==> src/rtl/param_fifo.sv <==
// param_fifo: parameterised first-word fall-through FIFO.
// It has registered full/empty/count/head-data outputs and sticky overflow/underflow flags.
module param_fifo #(
   parameter int unsigned W     = 8,
   parameter int unsigned DEPTH = 4
) (
   input  logic                     clk,
   input  logic                     resetn,
   input  logic [W-1:0]             d_in,
   input  logic                     wr_en,
   output logic                     full,
   input  logic                     rd_en,
   output logic [W-1:0]             d_out,
   output logic                     empty,
   output logic [$clog2(DEPTH):0]   count,
   output logic                     ovf,
   output logic                     udf
);

   localparam int unsigned AW = $clog2(DEPTH);
   localparam int unsigned CW = AW + 1;

   logic [W-1:0]  mem_q [DEPTH];

   logic [AW-1:0] wp_q, wp_d;
   logic [AW-1:0] rp_q, rp_d;
   logic [CW-1:0] count_q, count_d;
   logic          full_q, full_d;
   logic          empty_q, empty_d;
   logic [W-1:0]  d_out_q, d_out_d;
   logic          ovf_q, ovf_d;
   logic          udf_q, udf_d;

   logic          wr_ok;
   logic          rd_ok;
   logic [CW-1:0] kept;

   // Accept/reject decisions, pointer and count update, and the next head-of-queue value.
   always_comb begin
      wr_ok   = wr_en && !full_q;
      rd_ok   = rd_en && !empty_q;
      wp_d    = wp_q;
      rp_d    = rp_q;
      count_d = count_q;
      d_out_d = '0;
      ovf_d   = ovf_q | (wr_en & full_q);
      udf_d   = udf_q | (rd_en & empty_q);

      if (wr_ok) begin
         wp_d = wp_q + AW'(1);
      end
      if (rd_ok) begin
         rp_d = rp_q + AW'(1);
      end

      case ({wr_ok, rd_ok})
         2'b10:   count_d = count_q + CW'(1);
         2'b01:   count_d = count_q - CW'(1);
         default: count_d = count_q;
      endcase

      full_d  = (count_d == CW'(DEPTH));
      empty_d = (count_d == '0);

      // Entries that survive this edge's read. If none survive, the new head is the word written this edge.
      kept = count_q - CW'(rd_ok);
      if (empty_d) begin
         d_out_d = '0;
      end else if (kept == '0) begin
         d_out_d = d_in;
      end else begin
         d_out_d = mem_q[rp_d];
      end
   end

   // Control and status registers, cleared asynchronously.
   always_ff @(posedge clk or negedge resetn) begin
      if (!resetn) begin
         wp_q    <= '0;
         rp_q    <= '0;
         count_q <= '0;
         full_q  <= 1'b0;
         empty_q <= 1'b1;
         d_out_q <= '0;
         ovf_q   <= 1'b0;
         udf_q   <= 1'b0;
      end else begin
         wp_q    <= wp_d;
         rp_q    <= rp_d;
         count_q <= count_d;
         full_q  <= full_d;
         empty_q <= empty_d;
         d_out_q <= d_out_d;
         ovf_q   <= ovf_d;
         udf_q   <= udf_d;
      end
   end

   // Storage array; contents are never reset, only made unreachable by clearing the pointers.
   always_ff @(posedge clk) begin
      if (wr_ok) begin
         mem_q[wp_q] <= d_in;
      end
   end

   assign full  = full_q;
   assign empty = empty_q;
   assign count = count_q;
   assign d_out = d_out_q;
   assign ovf   = ovf_q;
   assign udf   = udf_q;

endmodule

==> config.mk <==
export PLATFORM = ihp-sg13g2
export DESIGN_NAME = param_fifo
export DESIGN_NICKNAME = d
export VERILOG_FILES = /design/src/rtl/param_fifo.sv
export SDC_FILE = /design/constraint.sdc
export NUM_CORES = 1
export LEC_CHECK = 0
export BUFFER_PORTS_ARGS = -buffer_cell sg13g2_buf_2
export CORE_UTILIZATION = 50
export DETAILED_ROUTE_END_ITERATION = 8
export MAX_ROUTING_LAYER = Metal4
export PLACE_DENSITY = 0.72
export REMOVE_ABC_BUFFERS = 1
export SYNTH_ARGS = -nofsm -noshare
export SYNTH_HDL_FRONTEND = slang
export SYNTH_SLANG_ARGS = --single-unit
==> constraint.sdc <==
create_clock -name clk -period 1.2 [get_ports clk]
set_clock_uncertainty 0.05 [all_clocks]
set_input_delay 0.24 -clock clk [delete_from_list [all_inputs] [get_ports clk]]
set_output_delay 0.24 -clock clk [all_outputs]
set_load 0.005 [all_outputs]
==> out/metrics.yaml, run 1 <==
power_and_ir_drop:
  p_leak_nw: 215
  peakVddDrop_v: 0.00863
  power_mw: 6.85
  power_density_nw_per_um2: 1370
clocking:
  clockBufferDepth: 2
  cts-root-buf: "buf_4"
  path_clk_slew_ps: 50
  cts_tree: "done"
  cts.sinks: 51
  numCtsBuffers: 9
  ctsHtreeMaxLevel: 3
  clk_latency_ps: 240
yosys:
  yosysUniqueCellTypes: 27
  synth_area_per_cell_um2: 24.9
  synth-seq-area-share_pct: 60.1
  syn_area_um2: 4160
  synth.ff_latch_count: 51
  ys_warn_count: 1
  syn_inst: 167
critical_path:
  r2r_slack_ps: 70
  worstPathArrival_ps: 1200
  worst_setup_path_start_kind: "register"
  crit_type: "register to register"
  critPathCaptureType: "register"
  max_stage_delay_ps: 210
  critPathMaxFanout: 8
  rr_worst_depth: 6
  worstPathCellList: "nand2_2 > buf_8 > and4_2 > a221oi_1 > buf_4 > a21o_1"
  worstPathRequired_ps: 1270
  critPathSlowestCell: "dfrbpq_2"
global_routing:
  antenna_found_initial: 0
  grtUsageTotal_pct: 9.03
  grt.overflow.total: 0
  grt_pass1_wl_mm: 11.1
  grt_pass1_vias: 1605
  grt_max_degree: 9
floorplanning:
  tapCellCount: 0
  rows: 23
  initial_core_util_pct: 52.7
  die_area_um2: 15900
  io_pins: 27
  die_w_um: 126
  die_y_um: 126
  placeableCoreArea_um2: 7890
drt:
  first_iter_violations: 89
  wirelength_mm: 6.87
  metal3_length_mm: 2.79
  antenna_left: 0
  metal2Wirelength_mm: 3.86
  wl_per_cell_um: 27.3
  vias: 1524
  dr_wl_metal4_um: 220
  routed_via_density: 6.05
  drt_first_pass_iters: 4
  drc: 0
sta:
  fin_crit_ps: 1130
  fin_crit_sh_pct: 94.4
  max_freq_mhz: 883
  drv_slew: 0
  rsz0062_at_grt: "no"
  slew_headroom_pct: 92.4
  hold_violations: 0
  setup_viol: 0
  worst_slew_pin_slew_ps: 190
  whs_ps: 162
  drv_fanout: 0
place:
  port_buffers: 26
  place.gp.congestion: 0.558
  place_area_um2: 4780
  place_hpwl_mm: 5.10
flow_run:
  drv_cap: 0
cells_and_area:
  design_area_um2: 4990
  diodes: 0
  drive_gt1_share_pct: 21.8
  area_growth_pct: 20.0
  fin_nets: 261
run_status:
  status: "complete, no violations"
min_path:
  min_path_cells: 2
  min_path_type: "primary input to register"
[per-stage QoR]
stage	setup TNS [ps]	setup WS, ps	utilization (%)	cells
finish	0	67.6	63.3	252
global route	0	2.36	63.3	252
CTS	0	12.0	62.6	248
detailed placement	-484	-62.2	60.6	234
global placement	0	31.4	60.6	234
floorplan	-2740	-342	-	192
[what timing repair did]
action	in CTS	in global routing
gates resized for setup	0	4
hold buffers	0	0
setup endpoints to repair	0	9
setup buffers	0	4
endpoints found under the hold margin	0	0
[sequential cells by signal (all words and copies together) (netlist names), 2 cells and up]
name,count
count,3
d_out,8
mem_q,32
rp_q,2
wp_q,2
[synth_stat cells]
cell type | number | area, um^2
nand3_1 | 4 | 36.3
mux2_1 | 32 | 581
nor2b_2 | 1 | 12.7
dfrbpq_1 | 51 | 2500
inv_1 | 14 | 76.2
nand2_1 | 2 | 14.5
nand4_1 | 2 | 21.8
nor2_2 | 2 | 21.8
mux4_1 | 8 | 305
buf_2 | 2 | 18.1
or2_1 | 3 | 27.2
a21o_1 | 12 | 152
or4_1 | 1 | 14.5
xor2_1 | 2 | 29.0
nor2_1 | 1 | 7.26
nor3_2 | 2 | 32.7
xnor2_1 | 5 | 72.6
a221oi_1 | 2 | 29.0
tiehi | 1 | 7.26
and2_1 | 1 | 9.07
nand2b_1 | 2 | 18.1
buf_1 | 3 | 21.8
nor3_1 | 10 | 90.7
buf_8 | 1 | 23.6
and4_2 | 1 | 16.3
a22oi_1 | 1 | 10.8
nand2_2 | 1 | 10.9
[logic make-up (layout without fill, tap and decap cells)]
group | after synthesis | in the layout | share of synthesized area [%]
xor gates and xnor gates | 7 | 7 | 2.44
other | 1 | 32 | 0.175
DFF | 51 | 51 | 60.1
muxes | 40 | 40 | 21.3
buffers and inverters | 20 | 74 | 3.36
and+or+nand+nor | 33 | 33 | 8.03
AOI/OAI and AO/OA | 15 | 15 | 4.62
[final cells by class]
class,count,area (um^2)
Sequential cell,51,2500
Tie cell,32,232
Fill cell,370,2900
Multi-Input combinational cell,95,1520
Inverter,14,76.2
Timing Repair Buffer,46,504
Clock inverter,5,27.2
Clock buffer,9,131
[critical path: cells and delay by family (launching register included)]
family                 cells  cell delay [ps]
AND/OR/NAND/NOR            2              180
AO/OA/AOI/OAI              2              300
buffers and inverters      2              270
flip-flops                 1              210
[routing by layer]
layer	global-route usage (%)	share of wire [%]	vias up
Metal5	-	0	-
Metal4	0	3.2	0
Metal3	9.23	41	41
Metal2	17.8	56	708
Metal1	-	-	775
[cells in the final DEF, fill, tap and decap left out]
master	n
and2_1	1
mux4_1	8
nor2b_2	1
nor3_2	2
nor2_2	2
nand2b_1	1
a22oi_1	1
buf_8	6
nand2_2	1
nor2_1	1
dfrbpq_2	1
nand2_1	2
nand4_1	2
buf_4	12
a221oi_1	2
or2_1	3
nand2b_2	1
mux2_1	32
tiehi	32
nor3_1	10
buf_1	9
nand3_1	4
a21o_1	12
and4_2	1
xor2_1	2
buf_2	28
or4_1	1
xnor2_1	5
dfrbpq_1	50
inv_1	19
[power by group]
group          internal (mW)  total [mW]  switching, mW
sequential              3.51        3.84          0.328
combinational           1.49        2.36          0.877
clock                  0.289       0.646          0.357
[path summary, 6_finish.rpt]
check | from | to
min in group asynchronous | resetn | empty
max in group asynchronous | resetn | d_out[1]
max | empty | d_out[7]
min reg2reg | udf | udf
max reg2reg | empty | d_out[7]
min | wr_en | ovf
Note: power is estimated with default switching activity, not from simulation.
==> inputs of run 2 (changes only) <==
- clock period: 1.2 -> 1.05 ns (I/O delays scaled with it)
==> run 2 against run 1 <==
Effect of this change:
- the flow now finishes with violations (setup timing)
- die area unchanged
- flip-flop and latch count unchanged
- utilization up 1.7 points
- wire length up 0.16%
- design area up 2.7%
- critical path type unchanged
- critical endpoint is now full
- highest routed layer unchanged
==> out/metrics.yaml, run 2 (synthesis results as in run 1) <==
power_and_ir_drop:
  peakVddDrop_v: 0.0112  # +30%
  p_leak_nw: 209  # -2.4%
  power_mw: 7.91  # +16%
  power_density_nw_per_um2: 1540  # +13%
min_path:
  min_path_type: "primary input to asynchronous set/reset pin"
clocking:
  numCtsBuffers: 9  # unchanged
  cts-root-buf: "buf_4"
  path_clk_slew_ps: 50  # about the same
  clk_latency_ps: 230  # about the same
  cts_tree: "done"
  clockBufferDepth: 2  # unchanged
  ctsHtreeMaxLevel: 3  # unchanged
  cts.sinks: 51  # unchanged
cells_and_area:
  top_register: "mem_q"
  postLayoutCoreUtil_pct: 64.9  # +1.7 points
  design_area_um2: 5120  # +2.7%
  n_fill_cell: 358  # -3.2%
  diodes: 0  # unchanged
  drive_gt1_share_pct: 23.5  # +1.7 points
  final_common_cell: "dfrbpq_1"
  largest_reg_flops: 32  # unchanged
  area_growth_pct: 23.2
  fin_nets: 277  # +6.1%
  final_cell_mix: "49 x dfrbpq_1, 34 x buf_2, 32 x mux2_1, 32 x tiehi"
drt:
  wirelength_mm: 6.88  # +0.16%
  routed_via_density: 5.65  # -6.6%
  drt_first_pass_iters: 4  # unchanged
  vias: 1514  # -0.66%
  antenna_left: 0  # unchanged
  drc: 0  # unchanged
  first_iter_violations: 73  # -18%
  wl_per_cell_um: 25.7  # -5.8%
critical_path:
  critPathSlowestCell: "dfrbpq_2"
  crit_family: "simple AND/OR/NAND/NOR gates"
  cp_num_buf_inv: 3  # +1
  r2r-end: "full"
  worstPathArrival_ps: 1150  # -50 ps
  max_stage_delay_ps: 210  # about the same
  critPathMaxFanout: 5  # -3
  r2r-start: "empty"
  critPathCaptureType: "register"
  worstPathCellList: "nand2_2 > buf_8 > buf_2 > nand4_1 > buf_1 > nand3_1 > a221oi_1"
  rr_worst_depth: 7  # +1
  r2r_slack_ps: -80  # -150 ps
  worst_setup_path_start_kind: "register"
  worstPathRequired_ps: 1070  # -200 ps
  crit_type: "register to register"
  crit_start: "empty"
sta:
  drv_fanout: 0  # unchanged
  fin_crit_ps: 1130  # +1.87 ps
  slew_headroom_pct: 92.5  # +0.095 points
  drv_slew: 0  # unchanged
  rsz0062_at_grt: "yes"
  fin_crit_sh_pct: 108  # +14 points
  setup_viol: 9  # +9
  hold_violations: 0  # unchanged
  setup-tns-final_ps: -388  # -388 ps
  worst_slew_pin_slew_ps: 187  # -2.39 ps
  max_freq_mhz: 882  # -0.16%
  fin_ws_ps: -84.2  # -152 ps
floorplanning:
  rows: 23  # unchanged
  io_pins: 27  # unchanged
  die_y_um: 126  # unchanged
  initial_core_util_pct: 52.7  # unchanged
  die_area_um2: 15900  # unchanged
  die_w_um: 126  # unchanged
  tapCellCount: 0  # unchanged
  placeableCoreArea_um2: 7890  # unchanged
global_routing:
  grt_pass1_vias: 1664  # +3.7%
  top_usage_layer: "Metal2"
  grt_max_degree: 9  # unchanged
  gr-usage-metal2_pct: 17.0  # -0.81 points
  grtUsageTotal_pct: 8.89  # -0.13 points
  grt_pass1_wl_mm: 11.1  # -0.13%
  use_metal3_pct: 9.50  # +0.27 points
  use_metal4_pct: 0  # unchanged
  antenna_found_initial: 0  # unchanged
  grt.overflow.total: 0  # unchanged
place:
  place_hpwl_mm: 5.02  # -1.5%
  place.gp.congestion: 0.557  # about the same
  port_buffers: 26  # unchanged
  place_area_um2: 4900  # +2.4%
run_status:
  status: "finished, violations left"
  violations: "setup timing"
flow_run:
  drv_cap: 0  # unchanged
run 2: changes by cell type in the layout (fill, tap and decap cells not counted), sizes merged:
cell,previous run,this run
buf,55,71
run 2: power by group:
part / switching [mW] / internal [mW]
Combinational: 1.01 / 1.77
Clock: 0.416 / 0.330
Sequential: 0.367 / 4.01
run 2: what timing repair did:
action                     CTS  global route
setup buffers                6             1
setup endpoints to repair    9            43
pin swaps                    5             3
resized for setup            4             4
hold buffers                 0             0
run 2: worst max-delay path by stage:
stage | slack (ps) | cells after the start | to
floorplan | -480 | 4 | d_out[0]
global placement | -100 | 7 | full
detailed placement | -200 | 7 | full
CTS | -80 | 7 | full
global route | -130 | 7 | full
finish | -80 | 7 | full
run 2: routing by layer:
metal / vias to the layer above / wire [um]
Metal1: 813 / -
Metal4: 0 / 263
Metal2: 673 / 3810
Metal5: - / 0
Metal3: 28 / 2820
run 2: area by class of cell:
type	count	area [um^2]	area share [%]
tie	32	232	4.53
clock inverter	5	27.2	0.531
sequential	51	2500	48.8
multi-input combinational	95	1520	29.7
timing repair buffer	62	631	12.3
clock buffer	9	131	2.55
inverter	14	76.2	1.49
run 2: worst register-to-register path, delay by kind of cell (launching register included):
family	cells	stage delay [ps]
AOI/OAI and AO/OA	1	210
DFF	1	210
buffers and inverters	3	250
and+or+nand+nor	3	250
run 2: through the flow:
stage                     worst slack, ps  instances  hold slack, ps
after global placement              -97.5        249             221
after floorplan                      -477        192             223
final                               -84.2        268             124
after detailed placement             -203        249             237
after global routing                 -128        268             111
after CTS                           -84.4        269             119
==> inputs of run 3 (changes only) <==
--- a/config.mk
+++ b/config.mk
@@ -8,6 +8,6 @@
 export BUFFER_PORTS_ARGS = -buffer_cell sg13g2_buf_2
-export CORE_UTILIZATION = 50
+export CORE_UTILIZATION = 57
 export DETAILED_ROUTE_END_ITERATION = 8
 export MAX_ROUTING_LAYER = Metal4
-export PLACE_DENSITY = 0.72
+export PLACE_DENSITY = 0.81
 export REMOVE_ABC_BUFFERS = 1
--- a/constraint.sdc
+++ b/constraint.sdc
@@ -4,2 +4,2 @@
 set_output_delay 0.21 -clock clk [all_outputs]
-set_load 0.005 [all_outputs]
+set_load 0.05 [all_outputs]
==> run 3 against run 2 <==
Effect of this change:
- the flow still finishes with violations (setup timing)
- die area is 9.0% lower
- register-to-register slack better by 20 ps
- sequential power is 0.9% lower
- largest power group unchanged
- first-iteration DRC count is 14% higher
- via count is 0.46% lower
- clock-buffer cell count stayed put
- non-clock buffer count is 1 higher
- design area is 0.67% higher
- largest cell class unchanged
- wire length is 4.5% lower
==> out/metrics.yaml, run 3 (synthesis results as in run 1) <==
run_status:
  status: "finished, violations left"
  violations: "setup timing"
sta:
  worst_slew_pin_slew_ps: 200  # +12.9 ps
  whs_ps: 139  # +15.7 ps
  hold_violations: 0  # unchanged
  drv_slew: 0  # unchanged
  max_freq_mhz: 900  # +2.1%
  rsz0062_at_grt: "yes"
  fin_ws_ps: -61.0  # +23.2 ps
  setup-tns-final_ps: -416  # -27.6 ps
  setup_viol: 9  # unchanged
  fin_crit_ps: 1110  # -23.2 ps
  fin_crit_sh_pct: 106  # -2.2 points
  drv_fanout: 0  # unchanged
  slew_headroom_pct: 92.0  # -0.52 points
cells_and_area:
  largest_reg_flops: 32  # unchanged
  fin_nets: 278  # +0.36%
  drive_gt1_share_pct: 24.5  # +1.0 points
  top_register: "mem_q"
  area_growth_pct: 24.0
  postLayoutCoreUtil_pct: 73.0  # +8.0 points
  stdcell_count: 269  # +0.37%
  diodes: 0  # unchanged
  final_common_cell: "dfrbpq_1"
  final_cell_mix: "50 x dfrbpq_1, 35 x buf_2, 32 x mux2_1, 32 x tiehi"
global_routing:
  grt_pass1_wl_mm: 10.4  # -5.7%
  antenna_found_initial: 0  # unchanged
  grt.overflow.total: 0  # unchanged
  use_metal4_pct: 0  # unchanged
  grtUsageTotal_pct: 9.43  # +0.54 points
  gr-usage-metal2_pct: 18.7  # +1.8 points
  use_metal3_pct: 9.53  # +0.025 points
  grt_pass1_vias: 1598  # -4.0%
  top_usage_layer: "Metal2"
  grt_max_degree: 9  # unchanged
clocking:
  holdBufCountCts: 0  # unchanged
  clockBufferDepth: 2  # unchanged
  cts-root-buf: "buf_4"
  path_clk_slew_ps: 50  # about the same
  clk_latency_ps: 240  # about the same
  cts.sinks: 51  # unchanged
  cts_tree: "done"
  ctsHtreeMaxLevel: 3  # unchanged
  numCtsBuffers: 9  # unchanged
min_path:
  min_path_type: "primary input to register"
drt:
  first_iter_violations: 83  # +14%
  wl_per_cell_um: 24.4  # -4.8%
  wirelength_mm: 6.58  # -4.5%
  vias: 1507  # -0.46%
  drt_first_pass_iters: 4  # unchanged
  antenna_left: 0  # unchanged
  routed_via_density: 5.60  # -0.83%
  drc: 0  # unchanged
floorplanning:
  die_w_um: 120  # -4.6%
  initial_core_util_pct: 58.9  # +6.1 points
  die_y_um: 120  # -4.6%
  rows: 22  # -4.3%
  placeableCoreArea_um2: 7070  # -10%
  io_pins: 27  # unchanged
  die_area_um2: 14500  # -9.0%
  tapCellCount: 0  # unchanged
power_and_ir_drop:
  power_frac_comb_pct: 39.6  # +4.4 points
  p_leak_nw: 153  # -27%
  power_mw: 8.43  # +6.6%
  seqPwrFrac_pct: 51.5  # -3.9 points
  power_density_nw_per_um2: 1630  # +5.9%
  internal-power_mw: 6.18  # +1.0%
  peakVddDrop_v: 0.0102  # -9.4%
  netSwitchingFraction_pct: 26.7  # +4.0 points
  clock_power_share_pct: 9.0  # -0.4 points
  power_switching_mw: 2.25  # +26%
critical_path:
  crit_type: "register to register"
  critPathMaxFanout: 2  # -3
  critPathCaptureType: "register"
  worst_setup_path_start_kind: "register"
  max_stage_delay_ps: 240  # +30 ps
  critPathSlowestCell: "mux4_1"
  worstPathCellList: "nand2_2 > buf_1 > xor2_1 > buf_2 > mux4_1 > a21o_1"
  worstPathArrival_ps: 1190  # +40 ps
  worstPathRequired_ps: 1130  # +60 ps
flow_run:
  drv_cap: 0  # unchanged
place:
  place.gp.congestion: 0.559  # +0.25%
  place_hpwl_mm: 4.69  # -6.5%
  dp.cells: 251  # +0.80%
  port_buffers: 26  # unchanged
## run 3: path summary, 6_finish.rpt
path	start	to	slack (ps)	cells past startpoint
min	d_in[3]	mem_q[2][3]	140	2
min in group asynchronous	resetn	full	150	1
max reg2reg	empty	d_out[6]	-60	6
min reg2reg	ovf	ovf	250	1
max in group asynchronous	resetn	udf	600	2
max	empty	d_out[6]	-60	6
## run 3: power groups by stage
stage          Combinational, mW  Clock, mW  Sequential [mW]
2_1_floorplan               1.84          0             4.71
3_3_place_gp                3.16          0             4.35
3_5_place_dp                3.22          0             4.37
4_1_cts                     3.28      0.766             4.34
5_1_grt                     3.56      0.849             4.40
6_report                    3.33      0.757             4.34
## run 3: through the flow
step	instance area, um^2	setup slack, ps
final	5160	-61.0
after global routing	5160	-116
after CTS	5100	-54.9
after detailed placement	4910	-318
after global placement	4910	-258
after floorplan	4320	-477
## run 3: repair_timing
action / CTS / global route
resized for setup: 3 / 12
cloned: 0 / 0
setup buffers: 3 / 1
endpoints found under the setup margin: 10 / 27
pin swaps: 13 / 3
## run 3: layout make-up
type	count	area [um^2]
Multi-Input combinational cell	95	1530
Fill cell	307	1910
Timing Repair Buffer	63	657
Tie cell	32	232
Inverter	14	78.0
Clock inverter	5	27.2
Clock buffer	9	131
Sequential cell	51	2500
## run 3: critical path: cells and delay by family (launching register included)
kind / cells / cell delay [ps]
xor gates and xnor gates: 1 / 150
buffers and inverters: 2 / 210
muxes: 1 / 240
and+or+nand+nor: 1 / 40
DFF: 1 / 190
AOI/OAI and AO/OA: 1 / 120
## run 3: layer usage
metal | wire, um | vias to the layer above
Metal5 | 0 | -
Metal4 | 65 | 0
Metal3 | 2720 | 20
Metal2 | 3790 | 676
Metal1 | - | 811
